**config.mk**
```make
export PLATFORM = asap7
export DESIGN_NAME = perf_counter_uart_dump
export DESIGN_NICKNAME = d
export VERILOG_FILES = /design/src/rtl/perf_counter_uart_dump_pkg.sv /design/src/rtl/perf_counter_uart_dump_uart_tx.sv /design/src/rtl/perf_counter_uart_dump.sv
export SDC_FILE = /design/constraint.sdc
export NUM_CORES = 1
export LEC_CHECK = 0
export BUFFER_PORTS_ARGS = -buffer_cell BUFx2_ASAP7_75t_R
export CAP_MARGIN = 20
export CORE_ASPECT_RATIO = 0.8
export CORE_UTILIZATION = 55
export CORNER = WC
export CTS_CLUSTER_DIAMETER = 20
export DETAILED_ROUTE_END_ITERATION = 12
export PLACE_DENSITY_LB_ADDON = 0.1
export SKIP_CTS_REPAIR_TIMING = 1
export SLEW_MARGIN = 0
export SYNTH_ARGS = -nofsm -noshare
export SYNTH_HDL_FRONTEND = slang
export SYNTH_SLANG_ARGS = --single-unit
```
**constraint.sdc**
```tcl
# times in ps, capacitances in fF
create_clock -name clk -period 560 [get_ports clk]
set_clock_uncertainty 15 [all_clocks]
set_input_delay 84 -clock clk [delete_from_list [all_inputs] [get_ports clk]]
set_output_delay 84 -clock clk [all_outputs]
set_load 2 [all_outputs]
```
**src/rtl/perf_counter_uart_dump_pkg.sv**
```systemverilog
// Shared definitions for the cache performance counter dump block.
//   PERF_HDR_BYTE : default first byte of every dump frame
//   dump_state_e  : dump sequencer states (IDLE/LOAD/SEND/WAIT/FIN)
//   tx_state_e    : UART byte transmitter states (IDLE/START/DATA/STOP)
//   frame_len()   : number of bytes in one dump frame
package perf_pkg;

  localparam logic [7:0] PERF_HDR_BYTE = 8'hA5;

  typedef enum logic [2:0] {
    DUMP_IDLE,
    DUMP_LOAD,
    DUMP_SEND,
    DUMP_WAIT,
    DUMP_FIN
  } dump_state_e;

  typedef enum logic [1:0] {
    TX_IDLE,
    TX_START,
    TX_DATA,
    TX_STOP
  } tx_state_e;

  // Header byte, CNT_W/8 bytes per channel, optional trailing checksum byte.
  function automatic int unsigned frame_len(input int unsigned n_ev,
                                            input int unsigned cnt_w,
                                            input bit          csum_en);
    return 32'd1 + n_ev * (cnt_w / 32'd8) + 32'(csum_en);
  endfunction

endpackage

```
**src/rtl/perf_counter_uart_dump_uart_tx.sv**
```systemverilog
// uart_tx_byte: 8N1 serialiser for a single byte.
//   clk, rstn : clock (rising edge), asynchronous active-low reset
//   start     : request to send byte_i; taken in IDLE, or on the final clock of
//               STOP so consecutive bytes run back-to-back with no idle bit
//   byte_i    : byte to send, LSB first
//   tx        : serial line, idles high, forced high by reset
//   busy      : transmitter is not idle
//   tx_done   : high on the final clock of the stop bit
// Parameter CLKS_PER_BIT (>= 2): clocks per bit.
module uart_tx_byte
  import perf_pkg::*;
#(
  parameter int CLKS_PER_BIT = 868
) (
  input  logic       clk,
  input  logic       rstn,
  input  logic       start,
  input  logic [7:0] byte_i,
  output logic       tx,
  output logic       busy,
  output logic       tx_done
);

  localparam int            CW       = (CLKS_PER_BIT > 1) ? $clog2(CLKS_PER_BIT) : 1;
  localparam logic [CW-1:0] BIT_LAST = CW'(CLKS_PER_BIT - 1);

  tx_state_e   state;
  logic [CW-1:0] clk_cnt;
  logic [2:0]  bit_idx;
  logic [7:0]  shreg;
  logic        bit_end;

  assign bit_end = (clk_cnt == BIT_LAST);
  assign busy    = (state != TX_IDLE);
  assign tx_done = (state == TX_STOP) && bit_end;

  always_ff @(posedge clk or negedge rstn) begin
    if (!rstn) begin
      state   <= TX_IDLE;
      clk_cnt <= '0;
      bit_idx <= '0;
      shreg   <= '0;
      tx      <= 1'b1;
    end else begin
      case (state)
        TX_IDLE: begin
          tx      <= 1'b1;
          clk_cnt <= '0;
          if (start) begin
            shreg <= byte_i;
            tx    <= 1'b0;
            state <= TX_START;
          end
        end
        TX_START: begin
          if (bit_end) begin
            clk_cnt <= '0;
            tx      <= shreg[0];
            shreg   <= {1'b0, shreg[7:1]};
            bit_idx <= '0;
            state   <= TX_DATA;
          end else begin
            clk_cnt <= clk_cnt + CW'(1);
          end
        end
        TX_DATA: begin
          if (bit_end) begin
            clk_cnt <= '0;
            if (bit_idx == 3'd7) begin
              tx    <= 1'b1;
              state <= TX_STOP;
            end else begin
              tx      <= shreg[0];
              shreg   <= {1'b0, shreg[7:1]};
              bit_idx <= bit_idx + 3'd1;
            end
          end else begin
            clk_cnt <= clk_cnt + CW'(1);
          end
        end
        TX_STOP: begin
          if (bit_end) begin
            clk_cnt <= '0;
            // Chain straight into the next start bit when one is waiting.
            if (start) begin
              shreg <= byte_i;
              tx    <= 1'b0;
              state <= TX_START;
            end else begin
              state <= TX_IDLE;
            end
          end else begin
            clk_cnt <= clk_cnt + CW'(1);
          end
        end
        default: state <= TX_IDLE;
      endcase
    end
  end

endmodule

```
**src/rtl/perf_counter_uart_dump.sv**
```systemverilog
// perf_counter_uart_dump: saturating cache event counter bank with a UART dump.
// A rising edge on cpu_done (accepted only while idle) snapshots every counter
// and sends one 8N1 frame: HDR_BYTE, then each snapshot MSB byte first.
//   clk, rstn : clock (rising edge), asynchronous active-low reset
//   event_i   : per-channel event strobes, counted every clock they are high
//   cpu_done  : level; its rising edge requests a dump
//   cnt_clr   : synchronous clear of the live counters (wins over increments)
//   tx_data   : UART line, idles high
//   dump_busy : high from the accepted request until the last stop bit ends
//   dump_done : one-clock pulse after the last stop bit
// Optional build macro PERF_CSUM_EN appends one byte: XOR of all bytes after
// the header.
module perf_counter_uart_dump
  import perf_pkg::*;
#(
  parameter int         N_EV         = 8,
  parameter int         CNT_W        = 32,
  parameter int         CLKS_PER_BIT = 868,
  parameter logic [7:0] HDR_BYTE     = PERF_HDR_BYTE
) (
  input  logic            clk,
  input  logic            rstn,
  input  logic [N_EV-1:0] event_i,
  input  logic            cpu_done,
  input  logic            cnt_clr,
  output logic            tx_data,
  output logic            dump_busy,
  output logic            dump_done
);

  localparam int BPC = CNT_W / 8;
`ifdef PERF_CSUM_EN
  localparam bit CSUM_EN = 1'b1;
`else
  localparam bit CSUM_EN = 1'b0;
`endif
  localparam int                FRAME_LEN = int'(frame_len(N_EV, CNT_W, CSUM_EN));
  localparam int                IDX_W     = $clog2(FRAME_LEN + 1);
  localparam logic [IDX_W-1:0]  LAST_IDX  = IDX_W'(FRAME_LEN - 1);

  logic [CNT_W-1:0] cnt  [N_EV];
  logic [CNT_W-1:0] snap [N_EV];
  logic             cpu_done_q;
  logic             done_rise;

  dump_state_e      dstate;
  logic [IDX_W-1:0] byte_idx;
  logic [IDX_W-1:0] sel;
  logic             last_byte;
  logic [7:0]       frame_bytes [2**IDX_W];
  logic             tx_start;
  logic             tx_busy;
  logic             tx_done;

  assign done_rise = cpu_done & ~cpu_done_q;

  // Live counters: clear has priority, otherwise saturating increment.
  always_ff @(posedge clk or negedge rstn) begin
    if (!rstn) begin
      for (int k = 0; k < N_EV; k++) cnt[k] <= '0;
    end else if (cnt_clr) begin
      for (int k = 0; k < N_EV; k++) cnt[k] <= '0;
    end else begin
      for (int k = 0; k < N_EV; k++) begin
        if (event_i[k] && (cnt[k] != '1)) cnt[k] <= cnt[k] + CNT_W'(1);
      end
    end
  end

  always_ff @(posedge clk or negedge rstn) begin
    if (!rstn) cpu_done_q <= 1'b0;
    else       cpu_done_q <= cpu_done;
  end

  // Frame image built from the snapshot; unused tail entries read as zero.
  always_comb begin
`ifdef PERF_CSUM_EN
    logic [7:0] csum;
    csum = '0;
`endif
    for (int i = 0; i < 2**IDX_W; i++) frame_bytes[i] = '0;
    frame_bytes[0] = HDR_BYTE;
    for (int k = 0; k < N_EV; k++) begin
      for (int b = 0; b < BPC; b++) begin
        frame_bytes[1 + k*BPC + b] = snap[k][CNT_W-1-8*b -: 8];
`ifdef PERF_CSUM_EN
        csum = csum ^ snap[k][CNT_W-1-8*b -: 8];
`endif
      end
    end
`ifdef PERF_CSUM_EN
    frame_bytes[FRAME_LEN-1] = csum;
`endif
  end

  // While waiting, the mux already points at the next byte so it can be handed
  // over on the transmitter's final stop-bit clock.
  assign last_byte = (byte_idx == LAST_IDX);
  assign sel       = (dstate == DUMP_WAIT) ? byte_idx + IDX_W'(1) : byte_idx;
  assign tx_start  = ((dstate == DUMP_SEND) && !tx_busy) ||
                     ((dstate == DUMP_WAIT) && tx_done && !last_byte);

  always_ff @(posedge clk or negedge rstn) begin
    if (!rstn) begin
      dstate    <= DUMP_IDLE;
      byte_idx  <= '0;
      dump_busy <= 1'b0;
      dump_done <= 1'b0;
      for (int k = 0; k < N_EV; k++) snap[k] <= '0;
    end else begin
      case (dstate)
        DUMP_IDLE: begin
          if (done_rise) begin
            for (int k = 0; k < N_EV; k++) snap[k] <= cnt[k];
            byte_idx  <= '0;
            dump_busy <= 1'b1;
            dstate    <= DUMP_LOAD;
          end
        end
        DUMP_LOAD: dstate <= DUMP_SEND;
        // First byte starts here; later bytes were already chained from STOP.
        DUMP_SEND: dstate <= DUMP_WAIT;
        DUMP_WAIT: begin
          if (tx_done) begin
            if (last_byte) begin
              dump_busy <= 1'b0;
              dump_done <= 1'b1;
              dstate    <= DUMP_FIN;
            end else begin
              byte_idx <= byte_idx + IDX_W'(1);
              dstate   <= DUMP_SEND;
            end
          end
        end
        DUMP_FIN: begin
          dump_done <= 1'b0;
          dstate    <= DUMP_IDLE;
        end
        default: dstate <= DUMP_IDLE;
      endcase
    end
  end

  uart_tx_byte #(
    .CLKS_PER_BIT(CLKS_PER_BIT)
  ) u_tx (
    .clk    (clk),
    .rstn   (rstn),
    .start  (tx_start),
    .byte_i (frame_bytes[sel]),
    .tx     (tx_data),
    .busy   (tx_busy),
    .tx_done(tx_done)
  );

endmodule

```
==> reports/summary.txt, run 1 <==
Fmax = 1740 MHz
Worst Path Arrival = 678 ps
PD cells = 4410 nW/um2
Worst Setup End Kind = flop
Final hold vios = 0
Slew headroom = 12.3%
Final WS setup = -14.6 ps
GRT overflow = 0
Outcome = complete, but fails checks
Leading area contributor after synthesis = DFFASRHQNx1
Die ar. = 918 um2
H-tree levels = 1
Async SR Flop Fraction = 100%
Netlist area before placement = 440 um2
Crit path required time = 663 ps
Largest net degree at the start of global routing = 74
Post-synth top cells = 548 x DFFASRHQNx1, 314 x AND3x1, 241 x NAND2x1
Post-synthesis instance total = 2866
Max-Cap Viols = 0
Startpoint types = flop
Vias in the first global route = 27.5k
ANT nets after route = 0
Fin crit period = 575 ps
Cell with the most instances after synthesis = DFFASRHQNx1
Worst-path fanout max = 7
Gr usage total = 12.8%
Final Cycle Share = 103%
Clock latency on the worst-skew pair = 154 ps
Dpl ws = -30.2 ps
WL/cell = 2.56 um
Synth unique cells = 45
Chip height = 27.3 um
Die X = 33.6 um
# setup viols final = 10
First-pass GRT wire length = 15.3 mm
Clock-pin slew on the worst setup and hold paths = 28 ps
Via count = 32.0k
Nets = 3704
Syn-to-layout area delta = 15.2%
Synth top area share = 47.2%
Synth Register Bits = 548
Fin. max-slew vios = 0
R2R Setup Slk = -15 ps
Synth top area cells = DFFASRHQNx1 47%, AND3x1 6.2%, NAND2x1 4.8%
Worst-Margin Slew = 281 ps
Boundary Pins = 15
Register area share after synthesis = 47.2%
Setup total negative slack = -92.7 ps
Drt first pass iters = 5
Clock Sinks = 548
Routability Congestion = 0.649
Setup CP Type = reg -> reg
Num rows = 93
Final wirelength = 10.1 mm
Port buffer count = 14
Leak Pwr = 5100 nW
ANT cells = 0
Ys flop type = DFFASRHQNx1
Worst VDD drop = 3510 uV
Detailed placement HPWL = 7.52 mm
Worst hold path type = in -> reg
Syn_area_per_cell = 0.154 um2
Core Region = 793 um2
DRC violations left = 0
Synth Warn # = 1
RSZ-0062 raised after global routing = true
Failing checks = negative setup slack
Share of cells above drive strength 1 = 29.4%
CTS root buf = BUFx8
Average vias per placed instance = 8.11
Initial drt markers = 942
Number of buffers created by CTS = 30
Initial Util = 55.5%
CTS max path bufs = 3
CTS tree = built
==> cell type report <==
| cell class | instances | area (um2) |
|---|---|---|
| sequential | 548 | 208 |
| tie | 548 | 24.0 |
| inverter | 178 | 7.89 |
| clock inverter | 14 | 1.18 |
| multi-input combinational | 1930 | 210 |
| clock buffer | 41 | 11.1 |
| tap | 233 | 6.79 |
| timing repair buffer | 456 | 38.4 |
| fill | 3980 | 286 |
==> kinds of logic after synthesis <==
| logic type | synth area share [%] |
|---|---|
| xor+xnor | 3.61 |
| simple gates | 23.2 |
| compound gates | 20.7 |
| buf+inv | 5.32 |
| other cells | 0.00993 |
| flops | 47.2 |
==> layer usage <==
metal / vias up / part of all wire (%) / GRT usage, % / wire [um]
M5: 0 / 1.6 / 1.31 / 160
M1: 11240 / - / - / -
M2: 18055 / 38 / 34.2 / 3790
M3: 2597 / 47 / 24.6 / 4740
M7: - / 0 / 0 / 0
M6: 0 / 0 / 0 / 0
M4: 139 / 14 / 2.88 / 1410
==> where the power goes <==
part           leakage, nW  total [mW]  switching [mW]  internal, mW
clock network          257       0.655           0.318         0.337
logic                 3650       0.751           0.388         0.360
registers             1200       0.834          0.0743         0.758
total                 5100        2.24           0.780          1.45
==> worst paths after layout <==
kind                             startpoint          endpoint  cells after the start
setup reg to reg                byte_idx[0]     u_tx.shreg[3]                      9
min in group asynchronous              rstn          cnt[152]                      3
max in group asynchronous              rstn           cnt[43]                      3
hold reg to reg            frame_bytes[482]  frame_bytes[482]                      1
hold / removal                      cnt_clr           cnt[22]                      4
setup / recovery                byte_idx[0]     u_tx.shreg[3]                      9
==> registers in the layout, indices dropped and copies added, names as in the netlist, 2 cells and up <==
signal and flops:
u_tx.clk_cnt 10, frame_bytes 256, cnt 256, dstate 3, u_tx.shreg 8, u_tx.bit_idx 3, byte_idx 6, u_tx.state 2
==> worst max-delay path: stages, from the launching register on <==
cell,delay (ps)
DFFASRHQNx1,111
BUFx6f,42
OR4x1,65
OR3x1,54
XOR2x2,45
OR5x1,77
BUFx6f,37
OAI21x1,20
AO22x2,38
AO31x2,35
==> placed cells by master (no fill, tap or decap), types with 31 or more instances in the layout <==
| cell | n |
|---|---|
| OR2x2 | 90 |
| AO21x1 | 53 |
| AND3x1 | 313 |
| AOI21x1 | 170 |
| XNOR2x2 | 46 |
| AO31x2 | 42 |
| OA21x2 | 153 |
| XOR2x2 | 53 |
| OA211x2 | 38 |
| OR4x1 | 70 |
| BUFx2 | 362 |
| NOR2x1 | 48 |
| OR3x1 | 139 |
| OAI21x1 | 106 |
| OR5x1 | 47 |
| AO221x1 | 60 |
| TIEHIx1 | 548 |
| BUFx3 | 31 |
| DFFASRHQNx1 | 548 |
| INVx1 | 176 |
| BUFx6f | 50 |
| NAND2x1 | 233 |
| AND2x2 | 96 |
==> metrics by stage <==
| stage | power, mW | cell area [um2] | hold slack (ps) | instances | utilization (%) |
|---|---|---|---|---|---|
| 2_1_floorplan | 1.41 | 465 | 26.2 | 3413 | - |
| 3_3_place_gp | 1.57 | 490 | 66.3 | 3849 | 61.8 |
| 3_5_place_dp | 1.57 | 490 | 66.9 | 3849 | 61.8 |
| 4_1_cts | 2.22 | 503 | -74.4 | 3904 | 63.4 |
| 5_1_grt | 2.30 | 507 | 1.28 | 3948 | 64.0 |
| 6_report | 2.24 | 507 | 5.68 | 3948 | 64.0 |
Note: power is estimated with default switching activity, not from simulation.
==> run 2, diff against run 1 <==
--- a/config.mk
+++ b/config.mk
@@ -17,4 +17,6 @@
 export SLEW_MARGIN = 0
 export SYNTH_ARGS = -nofsm -noshare
 export SYNTH_HDL_FRONTEND = slang
+export SYNTH_HIERARCHICAL = 1
+export SYNTH_MINIMUM_KEEP_SIZE = 0
 export SYNTH_SLANG_ARGS = --single-unit
==> run 2 against run 1 <==
  * The run still ends with negative setup slack unresolved
  * Critical path depth rose by 2
  * Worst hold slack worse by 0.060 ps
  * Largest power group unchanged
  * Clock power about the same
  * Via count down 0.20%
  * Sequential share of layout area is 0.20 points higher
  * Power fell by 20%
  * Worst setup slack worse by 58 ps
  * Sequential power hardly changed
  * Clock-buffer cell count down 1
  * Flip-flop and latch count did not move
  * Final cell count fell by 0.99%
==> reports/summary.txt, run 2 <==
Final wirelength = 9.93 mm (-1.7%)
H-tree levels = 1 (unchanged)
Largest net degree at the start of global routing = 90 (+22%)
Port buffer count = 14 (unchanged)
Comb power frac = 17.4% (-16 points)
Initial drt markers = 1096 (+16%)
Boundary Pins = 15 (unchanged)
Failing checks = negative setup slack
Synth top area cells = DFFASRHQNx1 48%, AND3x1 7.3%, AOI21x1 6.2%
Clock Sinks = 548 (unchanged)
Register area share after synthesis = 47.5% (+0.37 points)
Final hold vios = 0 (unchanged)
Syn-to-layout area delta = 15.5%
CTS root buf = BUFx8
Ys flop type = DFFASRHQNx1
Average vias per placed instance = 8.18 (+0.80%)
Num rows = 93 (unchanged)
Fmax = 1580 MHz (-9.1%)
Crit path required time = 666 ps (+2 ps)
CP max stage delay = 107 ps (-5 ps)
CTS tree = built
Post-synthesis instance total = 2822 (-1.5%)
Hold path startpoint = cpu_done
ANT nets after route = 0 (unchanged)
Number of buffers created by CTS = 30 (unchanged)
Final Cycle Share = 113% (+10 points)
Die X = 33.5 um (-0.37%)
Nets = 3666 (-1.0%)
Leak Pwr = 5280 nW (+3.6%)
Switching power = 0.560 mW (-28%)
WL M2 = 3.80 mm (+0.24%)
Worst path cell trace = OR2x2 -> OA21x2 -> OR3x1 -> BUFx6f -> BUFx6f -> OA221x2 -> AO221x1 -> OAI21x1 -> AO221x1 -> AO21x1 -> OA21x2
Startpoint types = flop
Setup CP Type = reg -> reg
Chip height = 27.2 um (-0.36%)
Initial Util = 55.3% (-0.24 points)
Die ar. = 912 um2 (-0.72%)
Core Region = 791 um2 (-0.34%)
Vias in the first global route = 27.4k (-0.12%)
Worst-path fanout max = 14 (+7)
Critical R2R Capture = u_tx/shreg[2]
Launching point of the worst reg2reg path = dstate[1]
Int Power = 1.23 mW (-15%)
RSZ-0062 raised after global routing = true
Clock-pin slew on the worst setup and hold paths = 27 ps (about the same)
Max-Cap Viols = 0 (unchanged)
Dpl ws = -58.7 ps (-28.4 ps)
Inst Count DP = 3805 (-1.1%)
Fin cells = 3909 (-0.99%)
Worst-Margin Slew = 263 ps (-17.3 ps)
Routed M4 length = 1.29 mm (-8.9%)
Syn_area_per_cell = 0.155 um2 (+0.78%)
Gr usage total = 12.7% (-0.069 points)
Worst hold path type = in -> reg
Outcome = complete, but fails checks
R2R depth = 11 (+2)
R2R Setup Slk = -72 ps (-58 ps)
WHS Endpoint = cpu_done_q
Worst VDD drop = 2700 uV (-23%)
First-pass GRT wire length = 15.1 mm (-1.5%)
DRC violations left = 0 (unchanged)
Slowest CP cell = DFFASRHQNx1
CTS max path bufs = 3 (unchanged)
# setup viols final = 29 (+19)
WL/cell = 2.54 um (-0.70%)
Sequential Power Share = 46.3% (+9.1 points)
ANT cells = 0 (unchanged)
Sw Share = 31.2% (-3.7 points)
GRT overflow = 0 (unchanged)
Async SR Flop Fraction = 100% (unchanged)
Top sig layer = M6
Synth top area share = 47.5% (+0.37 points)
Clk pwr share = 36.3% (+7.1 points)
Netlist area before placement = 437 um2 (-0.77%)
Commonest cells after routing, fill and taps aside = 548 x DFFASRHQNx1, 548 x TIEHIx1, 385 x BUFx2
Worst Path Arrival = 738 ps (+60 ps)
Detailed placement HPWL = 7.29 mm (-3.0%)
Share of cells above drive strength 1 = 28.3% (-1.2 points)
Routability Congestion = 0.607 (-6.4%)
Post-synth top cells = 548 x DFFASRHQNx1, 363 x AND3x1, 231 x AOI21x1
Via count = 32.0k (-0.20%)
Worst Setup End Kind = flop
PD cells = 3560 nW/um2 (-19%)
Fin. max-slew vios = 0 (unchanged)
Synth unique cells = 46 (+2.2%)
Worst Hold Depth = 4 (unchanged)
Fin crit period = 632 ps (+57.7 ps)
Clock latency on the worst-skew pair = 157 ps (+4 ps)
Synth Warn # = 33 (+32)
Routed wl M3 = 4.73 mm (-0.15%)
Cell with the most instances after synthesis = DFFASRHQNx1
Leading area contributor after synthesis = DFFASRHQNx1
Slew headroom = 17.7% (+5.4 points)
Synth Register Bits = 548 (unchanged)
Drt first pass iters = 4 (-1)
Final WS setup = -72.3 ps (-57.7 ps)
## run 2: cell types whose count changed in the layout (fill, tap and decap cells not counted), moves of 33 or more
cell,change
OR2x2,-38
OR4x1,+38
AND3x1,+48
AOI21x1,+61
AO21x1,+76
NAND2x1,-101
AO31x2,-41
INVx1,-76
OA221x2,+40
OAI21x1,-37
NOR2x1,+33
## run 2: metrics by stage
step	TNS, ps	cell area, um2	power (mW)	hold slack [ps]	utilization, %
after CTS	-1094	500	1.79	-78.7	63.2
after global routing	-1220	505	1.85	1.69	63.9
after floorplan	-1290	462	1.06	26.2	-
final	-805	505	1.80	5.62	63.9
after detailed placement	-802	487	1.15	68.3	61.6
after global placement	-717	487	1.14	67.4	61.6
## run 2: how the worst max path moves through the flow
stage,startpoint,endpoint,slack (ps),cells past startpoint
2_1_floorplan,dstate[0],u_tx/shreg[4],-79,14
3_3_place_gp,byte_idx[0],u_tx/shreg[3],-53,11
3_5_place_dp,dstate[1],u_tx/shreg[3],-59,11
4_1_cts,byte_idx[0],u_tx/shreg[3],-70,11
5_1_grt,byte_idx[0],u_tx/shreg[1],-83,12
6_report,dstate[1],u_tx/shreg[2],-72,11
## run 2: final cells by class
class	count	area (um2)
clock buffers	40	10.8
clock inverters	14	2.00
fillers	3973	286
inverters	104	4.65
multi-input cells	1934	208
flip-flops and latches	548	208
well taps	233	6.79
tie cells	548	24.0
repair buffers	488	40.6
## run 2: routing by layer
metal	up-vias	GRT usage, %
M7	-	0
M6	0	0
M5	4	0.970
M4	101	2.64
M3	2362	24.3
M2	18256	34.9
M1	11244	-
## run 2: kinds of logic after synthesis
kind of cell,Yosys count,synth area share (%)
xor gates and xnor gates,94,3.45
buffers and inverters,339,5.03
DFF,548,47.5
and+or+nand+nor,1095,23.3
other,2,0.0200
AOI/OAI and AO/OA,744,20.6
## run 2: power by group through the flow
stage / clock network, mW / registers (mW) / logic, mW
final: 0.652 / 0.831 / 0.313
after global routing: 0.683 / 0.834 / 0.328
after CTS: 0.658 / 0.830 / 0.305
after detailed placement: 0 / 0.844 / 0.305
after global placement: 0 / 0.843 / 0.300
after floorplan: 0 / 0.824 / 0.239
## run 2: critical path, delay by kind of cell, from the launching register on
kind / cells / cell delay [ps]
AOI/OAI and AO/OA: 7 / 283
buffers and inverters: 2 / 80
DFF: 1 / 107
and+or+nand+nor: 2 / 105
==> run 3, diff against run 2 <==
--- a/config.mk
+++ b/config.mk
@@ -8,7 +8,7 @@
 export BUFFER_PORTS_ARGS = -buffer_cell BUFx2_ASAP7_75t_R
 export CAP_MARGIN = 20
 export CORE_ASPECT_RATIO = 0.8
-export CORE_UTILIZATION = 55
+export CORE_UTILIZATION = 45
 export CORNER = WC
 export CTS_CLUSTER_DIAMETER = 20
 export DETAILED_ROUTE_END_ITERATION = 12
==> run 3 against run 2 <==
  * Worst hold slack better by 5.8 ps
  * Sequential power grew 0.5%
  * Non-clock buffer count grew 17
  * Worst setup slack worse by 2.7 ps
  * Maximum frequency decreased by 0.42%
  * Largest cell class unchanged
  * Critical path type unchanged
  * Design area is 0.70% higher
  * The run still ends with negative setup slack unresolved
==> reports/summary.txt, run 3 (synthesis gave the netlist of run 2 again) <==
Gr usage total = 11.2% (-1.5 points)
Failing checks = negative setup slack
Clock latency on the worst-skew pair = 136 ps (-22 ps)
Crit path top cell by count = BUFx6f
Slowest CP cell = DFFASRHQNx1
H-tree levels = 2 (+1)
Fin crit period = 635 ps (+2.68 ps)
Routed M4 length = 1.14 mm (-12%)
Hold_ws = 11.4 ps (+5.82 ps)
Fmax = 1570 MHz (-0.42%)
Worst Path Arrival = 714 ps (-24 ps)
Leak Pwr = 5360 nW (+1.5%)
Boundary Pins = 15 (unchanged)
PD cells = 3650 nW/um2 (+2.6%)
CP bufs+invs = 3 (+1)
Num rows = 102 (+9.7%)
Multi-input logic area = 209 um2 (+0.15%)
RSZ-0062 raised after global routing = true
Critical path's top delay family = compound AO/OA/AOI/OAI gates
R2R Setup Slk = -75 ps (-3 ps)
ANT nets after route = 0 (unchanged)
Final Cycle Share = 113% (+0.48 points)
Outcome = complete, but fails checks
Routed wl M3 = 4.86 mm (+2.8%)
ANT cells = 0 (unchanged)
Syn-to-layout area delta = 16.4%
Worst hold path type = in -> reg
Die X = 36.8 um (+9.9%)
Critical R2R Capture = u_tx/shreg[4]
Worst Setup End Kind = flop
Initial Util = 45.6% (-9.7 points)
Number of buffers created by CTS = 34 (+13%)
Routability Congestion = 0.617 (+1.6%)
Worst-Margin Slew = 252 ps (-11.0 ps)
CTS max path bufs = 3 (unchanged)
Clock Sinks = 548 (unchanged)
Final core area utilization = 53.1% (-11 points)
# setup viols final = 25 (-14%)
Core Region = 958 um2 (+21%)
Chip height = 29.9 um (+9.8%)
Via count = 32.0k (+0.23%)
CTS tree = built
Clock-pin slew on the worst setup and hold paths = 23 ps (-4 ps)
Drt first pass iters = 5 (+1)
Slew headroom = 21.1% (+3.4 points)
Worst-path fanout max = 16 (+2)
CP max stage delay = 115 ps (+9 ps)
Hold path startpoint = event_i[3]
WL M2 = 4.44 mm (+17%)
Die ar. = 1100 um2 (+21%)
Finished Cell Area = 508 um2 (+0.70%)
Fill cells = 4852 (+22%)
Max-Cap Viols = 0 (unchanged)
Setup crit start = byte_idx[0]
Worst path cell trace = BUFx6f -> INVx2 -> AND3x2 -> XNOR2x2 -> BUFx6f -> AO221x1 -> AOI22x1 -> OA21x2 -> AO32x1 -> NOR2x1 -> AO21x1 -> OAI21x1
Final hold vios = 0 (unchanged)
Share of cells above drive strength 1 = 28.8% (+0.55 points)
Vias in the first global route = 27.7k (+1.2%)
R2R depth = 12 (+1)
Fin. max-slew vios = 0 (unchanged)
Crit path required time = 639 ps (-26 ps)
Initial drt markers = 1024 (-6.6%)
WL/cell = 2.68 um (+5.5%)
Worst VDD drop = 2140 uV (-21%)
GRT overflow = 0 (unchanged)
Final wirelength = 10.6 mm (+6.7%)
First-pass GRT wire length = 15.9 mm (+5.6%)
Register area = 208 um2 (unchanged)
Port buffer count = 14 (unchanged)
Final WS setup = -75.0 ps (-2.68 ps)
CTS root buf = BUFx8
CP Capture Point = u_tx/shreg[4]
Startpoint types = flop
DRC violations left = 0 (unchanged)
Detailed placement HPWL = 7.81 mm (+7.1%)
Nets = 3687 (+0.57%)
Largest net degree at the start of global routing = 83 (-7.8%)
Commonest cells after routing, fill and taps aside = 548 x DFFASRHQNx1, 548 x TIEHIx1, 395 x BUFx2
Total Power = 1.86 mW (+3.3%)
Crit path depth = 12 (+1)
Setup CP Type = reg -> reg
Launching point of the worst reg2reg path = byte_idx[0]
Placed inst area = 490 um2 (+0.67%)
Average vias per placed instance = 8.11 (-0.86%)
Setup total negative slack = -745 ps (+59.2 ps)
-- run 3: cell count changes in the layout (fill, tap and decap cells not counted), moves of 3 or more --
cell          change
BUFx5             -6
BUFx16f           +4
CKINVDCx5p33      -3
BUFx6f           +11
BUFx2            +10
BUFx3             +3
INVx4             -3
-- run 3: worst min path at each step --
stage	to	depth (start not counted)
global route	cnt[192]	3
floorplan	u_tx/tx	0
CTS	cpu_done_q	1
global placement	frame_bytes[501]	1
detailed placement	frame_bytes[488]	1
finish	cnt[128]	4
-- run 3: where the power goes --
group / internal, mW / leakage, nW / switching (mW)
Clock: 0.379 / 288 / 0.328
Combinational: 0.148 / 3860 / 0.163
Sequential: 0.754 / 1220 / 0.0797
Total: 1.28 / 5360 / 0.570
-- run 3: final cells by class --
| class | count | area share (%) |
|---|---|---|
| tie cells | 548 | 4.72 |
| repair buffers | 505 | 8.31 |
| clock inverters | 9 | 0.175 |
| inverters | 104 | 0.918 |
| flip-flops and latches | 548 | 40.9 |
| multi-input cells | 1934 | 41.0 |
| well taps | 256 | 1.47 |
| clock buffers | 48 | 2.51 |
-- run 3: routing by layer --
| layer | part of all wire [%] | track usage (%) |
|---|---|---|
| M3 | 46 | 20.9 |
| M2 | 42 | 30.3 |
| M6 | 0.019 | 0 |
| M7 | 0 | 0 |
| M4 | 11 | 2.93 |
| M5 | 1.5 | 1.36 |
-- run 3: tightest hold or removal path, stage by stage --
cell,delay [ps]
BUFx2,22
OA31x2,35
NAND2x1,16
AND3x1,25
-- run 3: metrics by stage --
step | worst slack [ps] | std cells
after floorplan | -79.4 | 3368
after global placement | -80.2 | 3861
after detailed placement | -82.7 | 3861
after CTS | -92.7 | 3918
after global routing | -88.9 | 3952
final | -75.0 | 3952
